===== src/rtl/count_limit_monitor.sv =====
// Over-limit monitor for a checker counter: tracks the high-water mark and raises one
// valid/ready violation report per sustained over-limit run of HOLD enabled samples.
module count_limit_monitor #(
  parameter int unsigned WIDTH = 32,
  parameter int unsigned HOLD  = 4,
  parameter int unsigned TOT_W = 16
) (
  input  logic             clk_ev,
  input  logic             rst,
  input  logic             en,
  input  logic [WIDTH-1:0] count,
  input  logic [31:0]      max,
  output logic             over,
  output logic [WIDTH-1:0] peak,
  output logic             viol_valid,
  input  logic             viol_ready,
  output logic [WIDTH-1:0] viol_count,
  output logic [WIDTH-1:0] viol_peak,
  output logic [TOT_W-1:0] viol_total
);

  localparam int unsigned RUN_W = $clog2(HOLD + 1);
  localparam logic [RUN_W-1:0] RUN_LAST = RUN_W'(HOLD - 1);

  typedef enum logic [1:0] {
    S_IDLE,
    S_ARMED,
    S_REPORT,
    S_RECOVER
  } state_t;

  state_t             r_state;
  logic [RUN_W-1:0]   r_run;
  logic               r_over;
  logic [WIDTH-1:0]   r_peak;
  logic               r_viol_valid;
  logic [WIDTH-1:0]   r_viol_count;
  logic [WIDTH-1:0]   r_viol_peak;
  logic [TOT_W-1:0]   r_viol_total;

  logic [WIDTH-1:0]   w_limit;
  logic               w_cmp;
  logic [WIDTH-1:0]   w_peak_next;

  // A negative limit means every count is over; otherwise the low 31 bits act as an unsigned limit.
  assign w_limit     = WIDTH'({1'b0, max[30:0]});
  assign w_cmp       = max[31] | (count >= w_limit);
  assign w_peak_next = (count > r_peak) ? count : r_peak;

  always_ff @(posedge clk_ev) begin
    if (rst) begin
      r_state      <= S_IDLE;
      r_run        <= '0;
      r_over       <= 1'b0;
      r_peak       <= '0;
      r_viol_valid <= 1'b0;
      r_viol_count <= '0;
      r_viol_peak  <= '0;
      r_viol_total <= '0;
    end else begin
      r_over <= w_cmp & en;
      if (en) begin
        r_peak <= w_peak_next;
      end

      case (r_state)
        S_IDLE: begin
          if (en) begin
            r_state <= S_ARMED;
            r_run   <= '0;
          end
        end
        S_ARMED: begin
          if (!en) begin
            r_state <= S_IDLE;
            r_run   <= '0;
          end else if (w_cmp) begin
            if (r_run == RUN_LAST) begin
              r_state      <= S_REPORT;
              r_run        <= '0;
              r_viol_valid <= 1'b1;
              r_viol_count <= count;
              r_viol_peak  <= w_peak_next;
              if (r_viol_total != '1) begin
                r_viol_total <= r_viol_total + 1'b1;
              end
            end else begin
              r_run <= r_run + 1'b1;
            end
          end else begin
            r_run <= '0;
          end
        end
        S_REPORT: begin
          // Payload is held until accepted; dropping en does not cancel the report.
          if (viol_ready) begin
            r_viol_valid <= 1'b0;
            if (!en) begin
              r_state <= S_IDLE;
            end else if (w_cmp) begin
              r_state <= S_RECOVER;
            end else begin
              r_state <= S_ARMED;
            end
          end
        end
        S_RECOVER: begin
          if (!en) begin
            r_state <= S_IDLE;
          end else if (!w_cmp) begin
            r_state <= S_ARMED;
            r_run   <= '0;
          end
        end
        default: r_state <= S_IDLE;
      endcase
    end
  end

  assign over       = r_over;
  assign peak       = r_peak;
  assign viol_valid = r_viol_valid;
  assign viol_count = r_viol_count;
  assign viol_peak  = r_viol_peak;
  assign viol_total = r_viol_total;

endmodule


===== config.mk =====
export PLATFORM = ihp-sg13g2
export DESIGN_NAME = count_limit_monitor
export DESIGN_NICKNAME = d
export VERILOG_FILES = /design/src/rtl/count_limit_monitor.sv
export SDC_FILE = /design/constraint.sdc
export NUM_CORES = 1
export LEC_CHECK = 0
export BUFFER_PORTS_ARGS = -buffer_cell sg13g2_buf_2
export CORE_ASPECT_RATIO = 1.2
export CORE_MARGIN = 30
export CORE_UTILIZATION = 50
export CTS_BUF_LIST = sg13g2_buf_8 sg13g2_buf_16
export CTS_CLUSTER_DIAMETER = 80
export DETAILED_ROUTE_END_ITERATION = 10
export GPL_TIMING_DRIVEN = 0
export PLACE_DENSITY = 0.78
export SYNTH_ARGS = -nofsm -noshare
export SYNTH_HDL_FRONTEND = slang
export SYNTH_SLANG_ARGS = --single-unit

===== constraint.sdc =====
create_clock -name clk_ev -period 1.7 [get_ports clk_ev]
set_clock_uncertainty 0.15 [all_clocks]
set_input_delay 0.34 -clock clk_ev [delete_from_list [all_inputs] [get_ports clk_ev]]
set_output_delay 0.34 -clock clk_ev [all_outputs]
set_load 0.01 [all_outputs]

# Word-level counts from Yosys, hierarchy flattened
# Cells that the tools add are included.
# op_classes
addsub	2
n_lt_le_gt_ge	2
eq_ne	15
mux	23
bitwise	2
reduce_logical	8
# op_table
operator	count
>= comparator 32 x 31 -> 1 bit	1
> comparator 32 bit	1
2-to-1 mux 32 bit	1
2-to-1 mux 2 bit	9
2-to-1 mux 3 bit	6
adder 16 x 1 -> 16 bit (second input constant)	1
!= test 16 bit (second input constant)	1
AND reduction 5 bit	3
!= test 2 bit (second input constant)	7
!= test 3 bit (second input constant)	3
one-hot mux 3 bit (3 select lines)	1
one-hot mux 2 bit (4 select lines)	1
AND reduction 4 bit	2
equality test 2 bit (second input constant)	2
2-to-1 mux 1 bit	4
adder 3 x 1 -> 3 bit (second input constant)	1
equality test 3 x 2 -> 1 bit (second input constant)	1
nonzero test 3 bit	1
equality test 2 x 1 -> 1 bit (second input constant)	1
logical NOT 2 bit	1
one-hot mux 1 bit (2 select lines)	1
nonzero test 2 bit	1
bitwise AND 1 bit	1
OR 1 bit	1
# word_totals
regBits	119
inputBits	68
output_inout_bits	114
word_cells	60

# Depth between registers and ports, before layout
# Gate-level depths: netlist of the first run.
# logic_depth
ltp_word	6
ltp_mapped	14
depth_no_buf	9

# Least setup slack after synthesis of the first run
# No wires, ideal clock.
# synth_timing
path_type	input -> register
start	input count[4]
end	register r_viol_peak[10], in the netlist viol_peak[10]
setup_time_ns	0.124
t_arrival_ns	1.617
required_time_ns	1.426
path_slack_ns	-0.191
cell_stages	12
path_buffers	3
path_cell_list	buf_1 > nor2b_1 > nand3_1 > nand4_1 > a221oi_1 > a21o_1 > and4_1 > nand2b_1 > buf_2 > buf_4 > mux2_1 > a21oi_1
# synth_between
elab_chain_cells	3
elab_cells_between_ends	5
classes_between	2 x order compare; 1 x mux; 1 x bitwise; 1 x reduce/logical
# synth_lines
element	line_no	text
from (decl)	11	input logic [WIDTH-1:0] count,
>= comparator 32 x 31 -> 1 bit	47	assign w_cmp = max[31] | (count >= w_limit);
OR 1 bit	47	
AND reduction 4 bit (no line)	-	
to (signal assigned)	83	r_viol_peak <= w_peak_next;
to (decl)	38	logic [WIDTH-1:0] r_viol_peak;
# Parallel ways exist; a longest one is shown, timed or not.
# A chain may end at the register's enable or synchronous reset.

# Worst setup path in the final report of the first run
# layout_timing
start	register r_peak[22], in the netlist peak[22]
end	register r_peak[19], in the netlist peak[19]
# layout_between
elab_chain_cells	2
# layout_lines
element	line_no	text
from (decl)	35	logic [WIDTH-1:0] r_peak;
from (signal assigned)	63	r_peak <= w_peak_next;
> comparator 32 bit	48	assign w_peak_next = (count > r_peak) ? count : r_peak;
2-to-1 mux 32 bit	48	
# Every way passes these cells.

==> flow_summary.toml, run 1 <==
[floorplanning]
initial_utilization = 0.5041
die_w_um = 208.5
core-area_um2 = 26270
dieArea_um2 = 49690
taps = 0
rows = 47
die-height_um = 238.3
io_pins = 182

[grt]
track_usage = 0.09880
grt_pass1_vias = 7386
grt_pass1_wl_um = 54960
grt-ovfl-total = 0
antenna_found_initial = 0
grt_max_degree = 17

[routing]
drc = 0
ant_nets = 0
drtPass1Iterations = 5
drt_iter0_drc = 388
wl_metal3_um = 15130
dr_total_vias = 7369
wl_metal2_um = 21190
vias_per_cell = 5.668
wl_metal4_um = 1633
wl_um = 37960
wire_per_inst_um = 29.20

[clocking]
htreeDepth = 5
cts_tree = "done"
clk_path_buf_depth = 3
cts_buffers = 49
clk_pin_slew_ps = 20
clkSinkCount = 119
clk_latency_ps = 370
cts_root_buf = "buf_8"

[placed_design]
dp_cells = 1162
gp_congestion = 0.5582
io_buffer_count = 158
hpwl_um = 28090
dp_slack_ps = -1226

[yosys]
synth.distinct_cells = 33
syn_avg_cell_area_um2 = 15.63
ys_seq_area_frac = 0.4403
yosys_register_bits = 119
ys.flop_type = "dfrbpq_1"
netlist_area_um2 = 13240
synthCells = 847
ys_warn_count = 1

[worst_hold_path]
min_from = "count[8]"
hold_path.class = "input port to register"
hold_depth = 3
min_to = "viol_count[8]"

[worst_setup_path]
crit_start = "peak[22]"
worstSetupEndpointType = "register"
cp.buffers_inverters = 3
slowest_stage = "nor4_2"
r2r_start = "peak[22]"
critical-path-top-delay-family = "simple AND/OR/NAND/NOR gates"
regToRegSetupSlack_ps = -250
cp.required_ps = 1800
worstRegToRegCells = 12
worstSetupPathType = "register to register"
worstReg2RegEnd = "peak[19]"
crit_chain = "nand2b_1 -> nand3_1 -> nor4_2 -> o21ai_1 -> a21o_1 -> and4_1 -> nand3b_1 -> buf_4 -> buf_8 -> buf_16 -> mux2_1 -> and2_1"
crit_path_max_fanout = 8
max_stage_delay_ps = 230
start_kind = "register"
arrival_ps = 2040

[timing]
max_freq_mhz = 513.7
report.final.slew_viol_count = 0
setup_viol = 116
slew-limit-headroom = 0.8880
rsz0062_at_grt = "true"
fin_crit_sh = 1.145
layout_setup_ws_ps = -246.6
drv_fanout = 1
worst_slew_pin_slew_ps = 280.8
fin_crit_ps = 1947
hold_violations = 0

[final_layout]
nNetsFinal = 1359
area_growth_pct = 55.10
antenna_cells = 0
drive_above_1_share = 0.3362
final_cells = 1300
post-route-util = 0.7818

[pwr]
combPwrFrac = 0.117
internal_power_uw = 7256
seqPwrFrac = 0.440
p_sw_uw = 1632
peakVddDrop_v = 0.01050
p_leak_uw = 0.5730
power_density_nw_per_um2 = 432.9
pwr-share-clk = 0.443
sw_frac_of_total = 0.1836

[outcome]
failed_checks = "max-fanout violations, negative setup slack"
status = "complete, but fails checks"

[job]
max_cap_violations = 0
==> per-stage QoR <==
stage	hold slack (ps)	TNS, ps	area, um2	total power, uW
4_1_cts	4.334	-15620	19930	8824
2_1_floorplan	109.2	-12020	14710	4492
5_1_grt	0.7188	-33860	20540	9137
3_5_place_dp	129.3	-108000	16420	4725
6_report	34.59	-21560	20540	8889
3_3_place_gp	122.2	-58650	16140	4698
==> how the worst max path moves through the flow <==
stage | to | cells after the start
6_report | peak[19] | 12
5_1_grt | peak[19] | 12
4_1_cts | peak[1] | 13
3_5_place_dp | viol_peak[30] | 16
3_3_place_gp | peak[4] | 12
2_1_floorplan | peak[3] | 12
==> layer usage <==
| metal | up-vias | share of wire | track usage |
|---|---|---|---|
| Metal1 | 3749 | - | - |
| Metal2 | 3382 | 0.56 | 0.2623 |
| Metal3 | 236 | 0.40 | 0.1409 |
| Metal4 | 2 | 0.043 | 0.003827 |
| Metal5 | - | 0.00021 | 0 |
==> cells in the mapped netlist (13+ instances only) <==
library cell	number	area share
nand3_1	15	0.010
buf_4	14	0.015
buf_2	23	0.016
xor2_1	19	0.021
mux2_1	73	0.10
and2_1	38	0.026
nor2b_1	32	0.022
a21oi_1	86	0.059
buf_1	26	0.014
xnor2_1	13	0.014
a221oi_1	13	0.014
inv_1	76	0.031
nand2_1	46	0.025
o21ai_1	95	0.065
nand2b_1	44	0.030
nor2_1	44	0.024
dfrbpq_1	119	0.44
==> registers in the layout (all words and copies together), names as in the netlist <==
signal	count
viol_valid	1
peak	32
r_run	3
viol_peak	32
over	1
r_state	2
viol_count	32
viol_total	16
==> tightest hold or removal path: stages <==
cell	delay, ps
buf_4	80
nand2_2	40
a21oi_2	50
==> area by class of cell <==
cell class | instances | area, um2
plain buffers | 66 | 1270
clock buffers | 49 | 1504
clock inverters | 11 | 59.88
fillers | 1065 | 5730
inverters | 76 | 419.1
multi-input cells | 579 | 6692
flip-flops and latches | 119 | 5868
tie cells | 119 | 863.7
repair buffers | 281 | 3859
==> timing repair <==
| action | 4_1_cts | 5_1_grt |
|---|---|---|
| setup endpoints to repair | 115 | 117 |
| setup buffers | 56 | 22 |
| gates cloned | 0 | 0 |
| endpoints found under the hold margin | 10 | 2 |
| hold buffers | 10 | 2 |
| pin swaps | 44 | 48 |
| resized for setup | 167 | 73 |
==> cells by family after synthesis <==
family,after synthesis,synth area share
AO/OA/AOI/OAI,204,0.1470
XOR/XNOR,32,0.03508
buffers and inverters,148,0.09264
flip-flops,119,0.4403
multiplexers,73,0.1000
other,1,0.0005482
AND/OR/NAND/NOR,270,0.1843
==> layout by cell type (no fill, tap or decap), drive strengths merged, types with 7 or more instances in the layout <==
master       instances
buf                384
tiehi              119
dfrbpq             119
o21ai               95
inv                 87
a21oi               86
mux2                73
nand2               46
nor2                45
nand2b              44
and2                38
nor2b               32
xor2                19
nand3               15
xnor2               13
a221oi              13
dlygate4sd3         12
nor4                11
and4                10
nand4                9
nor3                 7
==> power by group through the flow <==
| stage | sequential (uW) | clock, uW | combinational [uW] |
|---|---|---|---|
| final | 3910 | 3940 | 1040 |
| after floorplan | 3940 | 0 | 555 |
| after global routing | 3920 | 4110 | 1110 |
| after detailed placement | 3940 | 0 | 788 |
| after CTS | 3910 | 3950 | 968 |
| after global placement | 3940 | 0 | 763 |
Note: power is estimated with default switching activity, not from simulation.
==> run 2: changes to the inputs <==
--- a/config.mk
+++ b/config.mk
@@ -13,6 +13,7 @@
 export CTS_CLUSTER_DIAMETER = 80
 export DETAILED_ROUTE_END_ITERATION = 10
 export GPL_TIMING_DRIVEN = 0
+export HOLD_SLACK_MARGIN = 0.05
 export PLACE_DENSITY = 0.78
 export SYNTH_ARGS = -nofsm -noshare
 export SYNTH_HDL_FRONTEND = slang
==> run 2 against run 1 <==
The flow still finishes with violations (max-fanout violations, negative setup slack). Wire length increased by 4.7%. Critical path depth unchanged. Register-to-register slack got worse by 40 ps. Power increased by 0.36%. Design area rose by 1.7%. Via count grew 3.9%. Largest cell class unchanged. Largest power group unchanged.
==> flow_summary.toml, run 2 (synthesis gave the netlist of run 1 again) <==
[outcome]
status = "complete, but fails checks"
failed_checks = "max-fanout violations, negative setup slack"

[clocking]
clk_latency_ps = 370
htreeDepth = 5
cts_root_buf = "buf_8"
cts_buffers = 49
clk_path_buf_depth = 3
cts_tree = "done"
clk_pin_slew_ps = 20
clkSinkCount = 119

[job]
max_cap_violations = 0

[placed_design]
dp_cells = 1162
gp_congestion = 0.5582
io_buffer_count = 158
hpwl_um = 28090
dp_slack_ps = -1226

[worst_setup_path]
start_kind = "register"
cp.required_ps = 1810
worstRegToRegCells = 12
crit_path_max_fanout = 6
worstSetupEndpointType = "register"
arrival_ps = 2090
worstSetupPathType = "register to register"

[timing]
fin_crit_sh = 1.167
layout_setup_ws_ps = -283.2
rsz0062_at_grt = "true"
report.final.slew_viol_count = 0
setup_viol = 116
fin_tns_setup_ps = -24840
fin_crit_ps = 1983
slew-limit-headroom = 0.8827
max_freq_mhz = 504.2
holdWs_ps = 82.88
drv_fanout = 1
hold_violations = 0
worst_slew_pin_slew_ps = 294.1

[final_layout]
final_cell_mix = "buf_2 (170), tiehi (119), dfrbpq_1 (97)"
drive_above_1_share = 0.3376
layout_commonest_cell = "buf_2"
final_cells = 1324
nNetsFinal = 1383
antenna_cells = 0
area_growth_pct = 57.80

[pwr]
power_density_nw_per_um2 = 427.0
peakVddDrop_v = 0.009179
power.total_uw = 8921
p_leak_uw = 0.5603

[routing]
wire_per_inst_um = 30.01
vias_per_cell = 5.785
drt_iter0_drc = 575
drtPass1Iterations = 4
dr_total_vias = 7660
drc = 0
wl_um = 39730
ant_nets = 0

[grt]
grt_max_degree = 17
grt_pass1_wl_um = 56920
track_usage = 0.1025
grt_pass1_vias = 7585
antenna_found_initial = 0
grt-ovfl-total = 0

[floorplanning]
die-height_um = 238.3
initial_utilization = 0.5041
rows = 47
io_pins = 182
core-area_um2 = 26270
taps = 0
dieArea_um2 = 49690
die_w_um = 208.5

[worst_hold_path]
hold_path.class = "input port to register"
hold_depth = 2
[run 2: cell types whose count changed in the layout (fill, tap and decap cells not counted), sizes merged]
cell         change
dlygate4sd3     +20
buf              +4
[run 2: critical path, stage by stage (launching register included)]
cell and delay, ps:
dfrbpq_2 230, xnor2_1 110, nand3_1 120, nor4_2 220
o21ai_1 150, a21o_1 180, and4_1 100, nand3b_1 100
buf_4 110, buf_8 90, buf_2 90, mux2_1 140
and2_1 90
[run 2: final timing paths]
| path | startpoint | to | slack (ps) |
|---|---|---|---|
| hold / removal | en | r_state[0] | 80 |
| setup reg to reg | peak[11] | peak[5] | -280 |
| hold reg to reg | r_run[2] | r_run[2] | 130 |
| setup / recovery | peak[11] | peak[5] | -280 |
[run 2: layer usage]
layer	vias up	global-route usage	wire, um
Metal5	-	0	6
Metal4	2	0.005741	2422
Metal3	319	0.1453	15640
Metal2	3542	0.2715	21660
Metal1	3797	-	-
[run 2: what timing repair did]
action / CTS / global route
gates resized for setup: 167 / 79
setup buffers: 56 / 25
pin swaps: 44 / 35
hold buffers: 31 / 1
hold endpoints to repair: 31 / 1
setup endpoints to repair: 115 / 117
[run 2: where the power goes]
part	switching [uW]	internal, uW
logic	472	594
clock network	1130	2800
registers	39.8	3880
total	1650	7270
[run 2: layout make-up]
cell class | instances | area (um2)
multi-input combinational | 579 | 6733
clock buffer | 49 | 1504
tie | 119 | 863.7
inverter | 76 | 417.3
fill | 1026 | 5372
clock inverter | 11 | 59.88
buffer | 66 | 1248
timing repair buffer | 305 | 4197
sequential | 119 | 5870
[run 2: metrics by stage]
| stage | util | area, um2 |
|---|---|---|
| after floorplan | - | 14710 |
| after global placement | 0.6145 | 16140 |
| after detailed placement | 0.6253 | 16420 |
| after CTS | 0.7719 | 20270 |
| after global routing | 0.7955 | 20890 |
| final | 0.7955 | 20890 |
==> run 3: changes to the inputs <==
--- a/config.mk
+++ b/config.mk
@@ -5,6 +5,7 @@
 export SDC_FILE = /design/constraint.sdc
 export NUM_CORES = 1
 export LEC_CHECK = 0
+export ABC_AREA = 1
 export BUFFER_PORTS_ARGS = -buffer_cell sg13g2_buf_2
 export CORE_ASPECT_RATIO = 1.2
 export CORE_MARGIN = 30
@@ -14,7 +15,7 @@
 export DETAILED_ROUTE_END_ITERATION = 10
 export GPL_TIMING_DRIVEN = 0
 export HOLD_SLACK_MARGIN = 0.05
-export PLACE_DENSITY = 0.78
+export PLACE_DENSITY = 0.79
 export SYNTH_ARGS = -nofsm -noshare
 export SYNTH_HDL_FRONTEND = slang
 export SYNTH_SLANG_ARGS = --single-unit
==> run 3 against run 2 <==
The flow still finishes with violations (max-fanout violations, negative setup slack). Design area decreased by 5.1%. Flip-flop and latch count unchanged. Global-route usage decreased by 0.19 points. Register-to-register slack got worse by 30 ps. Cell count increased by 6.9%. Power increased by 0.33%. Synthesized cell count increased by 9.9%. Largest cell class unchanged.
==> flow_summary.toml, run 3 <==
[pwr]
power_density_nw_per_um2 = 451.2
peakVddDrop_v = 0.02240
p_sw_uw = 1803
p_leak_uw = 0.4897
sw_frac_of_total = 0.2014
combPwrFrac = 0.115
seqPwrFrac = 0.443
internal_power_uw = 7147
pwr-share-clk = 0.442

[clocking]
clk_path_buf_depth = 3
clkSinkCount = 119
cts_tree = "done"
cts_root_buf = "buf_8"
cts_buffers = 49
clk_latency_ps = 370
clk_pin_slew_ps = 30
htreeDepth = 5

[yosys]
synth_top_area_frac = 0.4662
yosysMostFrequentCell = "nand2_1"
synth.distinct_cells = 34
synthMuxAreaShare = 0
syn_avg_cell_area_um2 = 13.43
synth_comb_area_leader = "simple AND/OR/NAND/NOR gates"
ys_seq_area_frac = 0.4662
ys_warn_count = 1
netlist_area_um2 = 12510
synth-compound-area-share = 0.2017
ys.flop_type = "dfrbpq_1"
synthTopCellsByCount = "nand2_1 (160), inv_1 (146), o21ai_1 (145)"
synthCells = 931
yosys_register_bits = 119
yosysTopAreaCell = "dfrbpq_1"
synth_xor_area_frac = 0.002321
ys_top_cells_by_area = "dfrbpq_1 (47%), o21ai_1 (11%), nand2_1 (9.3%)"
synthSimpleGateAreaFrac = 0.2226

[worst_hold_path]
hold_path.class = "input port to register"

[grt]
track_usage = 0.1006
grt_pass1_wl_um = 54330
antenna_found_initial = 0
grt-ovfl-total = 0
grt_pass1_vias = 7447
grt_max_degree = 17

[worst_setup_path]
start_kind = "register"
regToRegSetupSlack_ps = -320
crit_chain = "inv_1 -> o21ai_1 -> nor4_2 -> nand2_2 -> nor3_2 -> nand2b_1 -> nand2_1 -> nand2_1 -> nand2_1 -> nand2_1 -> nand2_2 -> nand2_2 -> buf_8 -> buf_16 -> buf_16 -> o21ai_1 -> nand2_1 -> nor2b_1"
slowest_stage = "dfrbpq_1"
crit_path_max_fanout = 8
worstRegToRegCells = 18
cp.buffers_inverters = 4
worstSetupPathType = "register to register"
critical-path-top-delay-family = "simple AND/OR/NAND/NOR gates"
endpoint = "viol_peak[10]"
arrival_ps = 2110
worstSetupEndpointType = "register"
worstReg2RegEnd = "viol_peak[10]"
worst-path-stages = 18
r2r_start = "peak[14]"
cp.required_ps = 1800
max_stage_delay_ps = 210
crit_start = "peak[14]"
critPathMostFrequentCell = "nand2_1"

[routing]
wire_per_inst_um = 27.39
drt_iter0_drc = 530
wl_metal4_um = 2842
drtPass1Iterations = 4
ant_nets = 0
drc = 0
wl_metal2_um = 20490
dr_total_vias = 8053
wl_metal3_um = 15450
wl_um = 38790
vias_per_cell = 5.687

[floorplanning]
initial_utilization = 0.5106
dieArea_um2 = 47670
rows = 45
die-height_um = 233.3
taps = 0
die_w_um = 204.4
io_pins = 182
core-area_um2 = 24490

[final_layout]
multiInputGateArea_um2 = 5929
fin_area_um2 = 19840
final_cell_mix = "buf_2 (182), o21ai_1 (145), inv_1 (141)"
antenna_cells = 0
area_growth_pct = 58.61
layout_commonest_cell = "buf_2"
regArea_um2 = 5846
drive_above_1_share = 0.3347
nNetsFinal = 1477
fill_cells = 944

[timing]
max_freq_mhz = 496.3
report.final.slew_viol_count = 0
slew-limit-headroom = 0.8879
fin_crit_ps = 2015
worst_slew_pin_slew_ps = 281.0
setup_viol = 111
fin_crit_sh = 1.185
hold_violations = 0
holdWs_ps = 64.14
rsz0062_at_grt = "true"
drv_fanout = 1
layout_setup_ws_ps = -315.1

[outcome]
failed_checks = "max-fanout violations, negative setup slack"
status = "complete, but fails checks"

[placed_design]
io_buffer_count = 178
dpl-instance-area_um2 = 15550
gp_congestion = 0.5511
hpwl_um = 27400

[job]
max_cap_violations = 0
==> run 3: changes by cell type after synthesis, moves of 19 or more <==
cell,previous run,this run
inv_1,76,146
o21ai_1,95,145
mux2_1,73,0
nand2_1,46,160
and2_1,38,2
nor2_1,44,80
a22oi_1,6,25
nand2b_1,44,9
==> run 3: how the worst min path moves through the flow <==
stage | start | endpoint | slack [ps] | cells past startpoint
2_1_floorplan | r_run[2] | r_run[2] | 120 | 2
6_report | count[2] | viol_count[2] | 60 | 3
4_1_cts | count[18] | viol_count[18] | 50 | 3
3_5_place_dp | viol_count[8] | viol_count[8] | 130 | 2
3_3_place_gp | viol_count[24] | viol_count[24] | 130 | 2
5_1_grt | count[2] | viol_count[2] | 30 | 3
==> run 3: layout make-up <==
cell class | count | share of cell area
Timing Repair Buffer | 310 | 0.1892
Multi-Input combinational cell | 617 | 0.2989
Clock buffer | 49 | 0.07583
Tie cell | 119 | 0.04354
Buffer | 45 | 0.05040
Sequential cell | 119 | 0.2947
Clock inverter | 9 | 0.002470
Inverter | 148 | 0.04500
==> run 3: timing repair <==
action | 4_1_cts | 5_1_grt
setup buffers | 74 | 23
hold buffers | 5 | 3
setup endpoints to repair | 116 | 118
pin swaps | 72 | 62
endpoints found under the hold margin | 5 | 3
gates resized for setup | 198 | 94
==> run 3: layer usage <==
metal	global-route usage	share of wire
Metal2	0.2689	0.53
Metal3	0.1431	0.40
Metal4	0.004782	0.073
Metal5	0	0.00026
==> run 3: worst register-to-register path, stage delays in order (launching register included) <==
cell,delay [ps]
dfrbpq_1,210
inv_1,60
o21ai_1,80
nor4_2,180
nand2_2,100
nor3_2,100
nand2b_1,80
nand2_1,50
nand2_1,60
nand2_1,50
nand2_1,60
nand2_2,40
nand2_2,50
buf_8,110
buf_16,90
buf_16,70
o21ai_1,150
nand2_1,120
nor2b_1,100
==> run 3: per-stage QoR <==
step	utilization	TNS, ps	std cells	setup WS (ps)	total power (uW)
2_1_floorplan	-	-6392	1049	-98.64	4463
3_3_place_gp	0.6224	-64900	1227	-690.5	4724
3_5_place_dp	0.6348	-101180	1269	-1250	4764
4_1_cts	0.7841	-17120	1399	-216.1	8823
5_1_grt	0.8099	-36580	1416	-427.1	9193
6_report	0.8099	-21900	1416	-315.1	8950
==> run 3: kinds of logic after synthesis <==
kind of cell	count (synthesis)
AND/OR/NAND/NOR	344
other	1
buffers and inverters	194
flip-flops	119
XOR/XNOR	2
AO/OA/AOI/OAI	271
==> run 3: power groups by stage <==
stage / combinational, uW / sequential [uW] / clock, uW
2_1_floorplan: 474 / 3990 / 0
3_3_place_gp: 739 / 3990 / 0
3_5_place_dp: 776 / 3990 / 0
4_1_cts: 918 / 3960 / 3950
5_1_grt: 1120 / 3970 / 4100
6_report: 1030 / 3970 / 3950
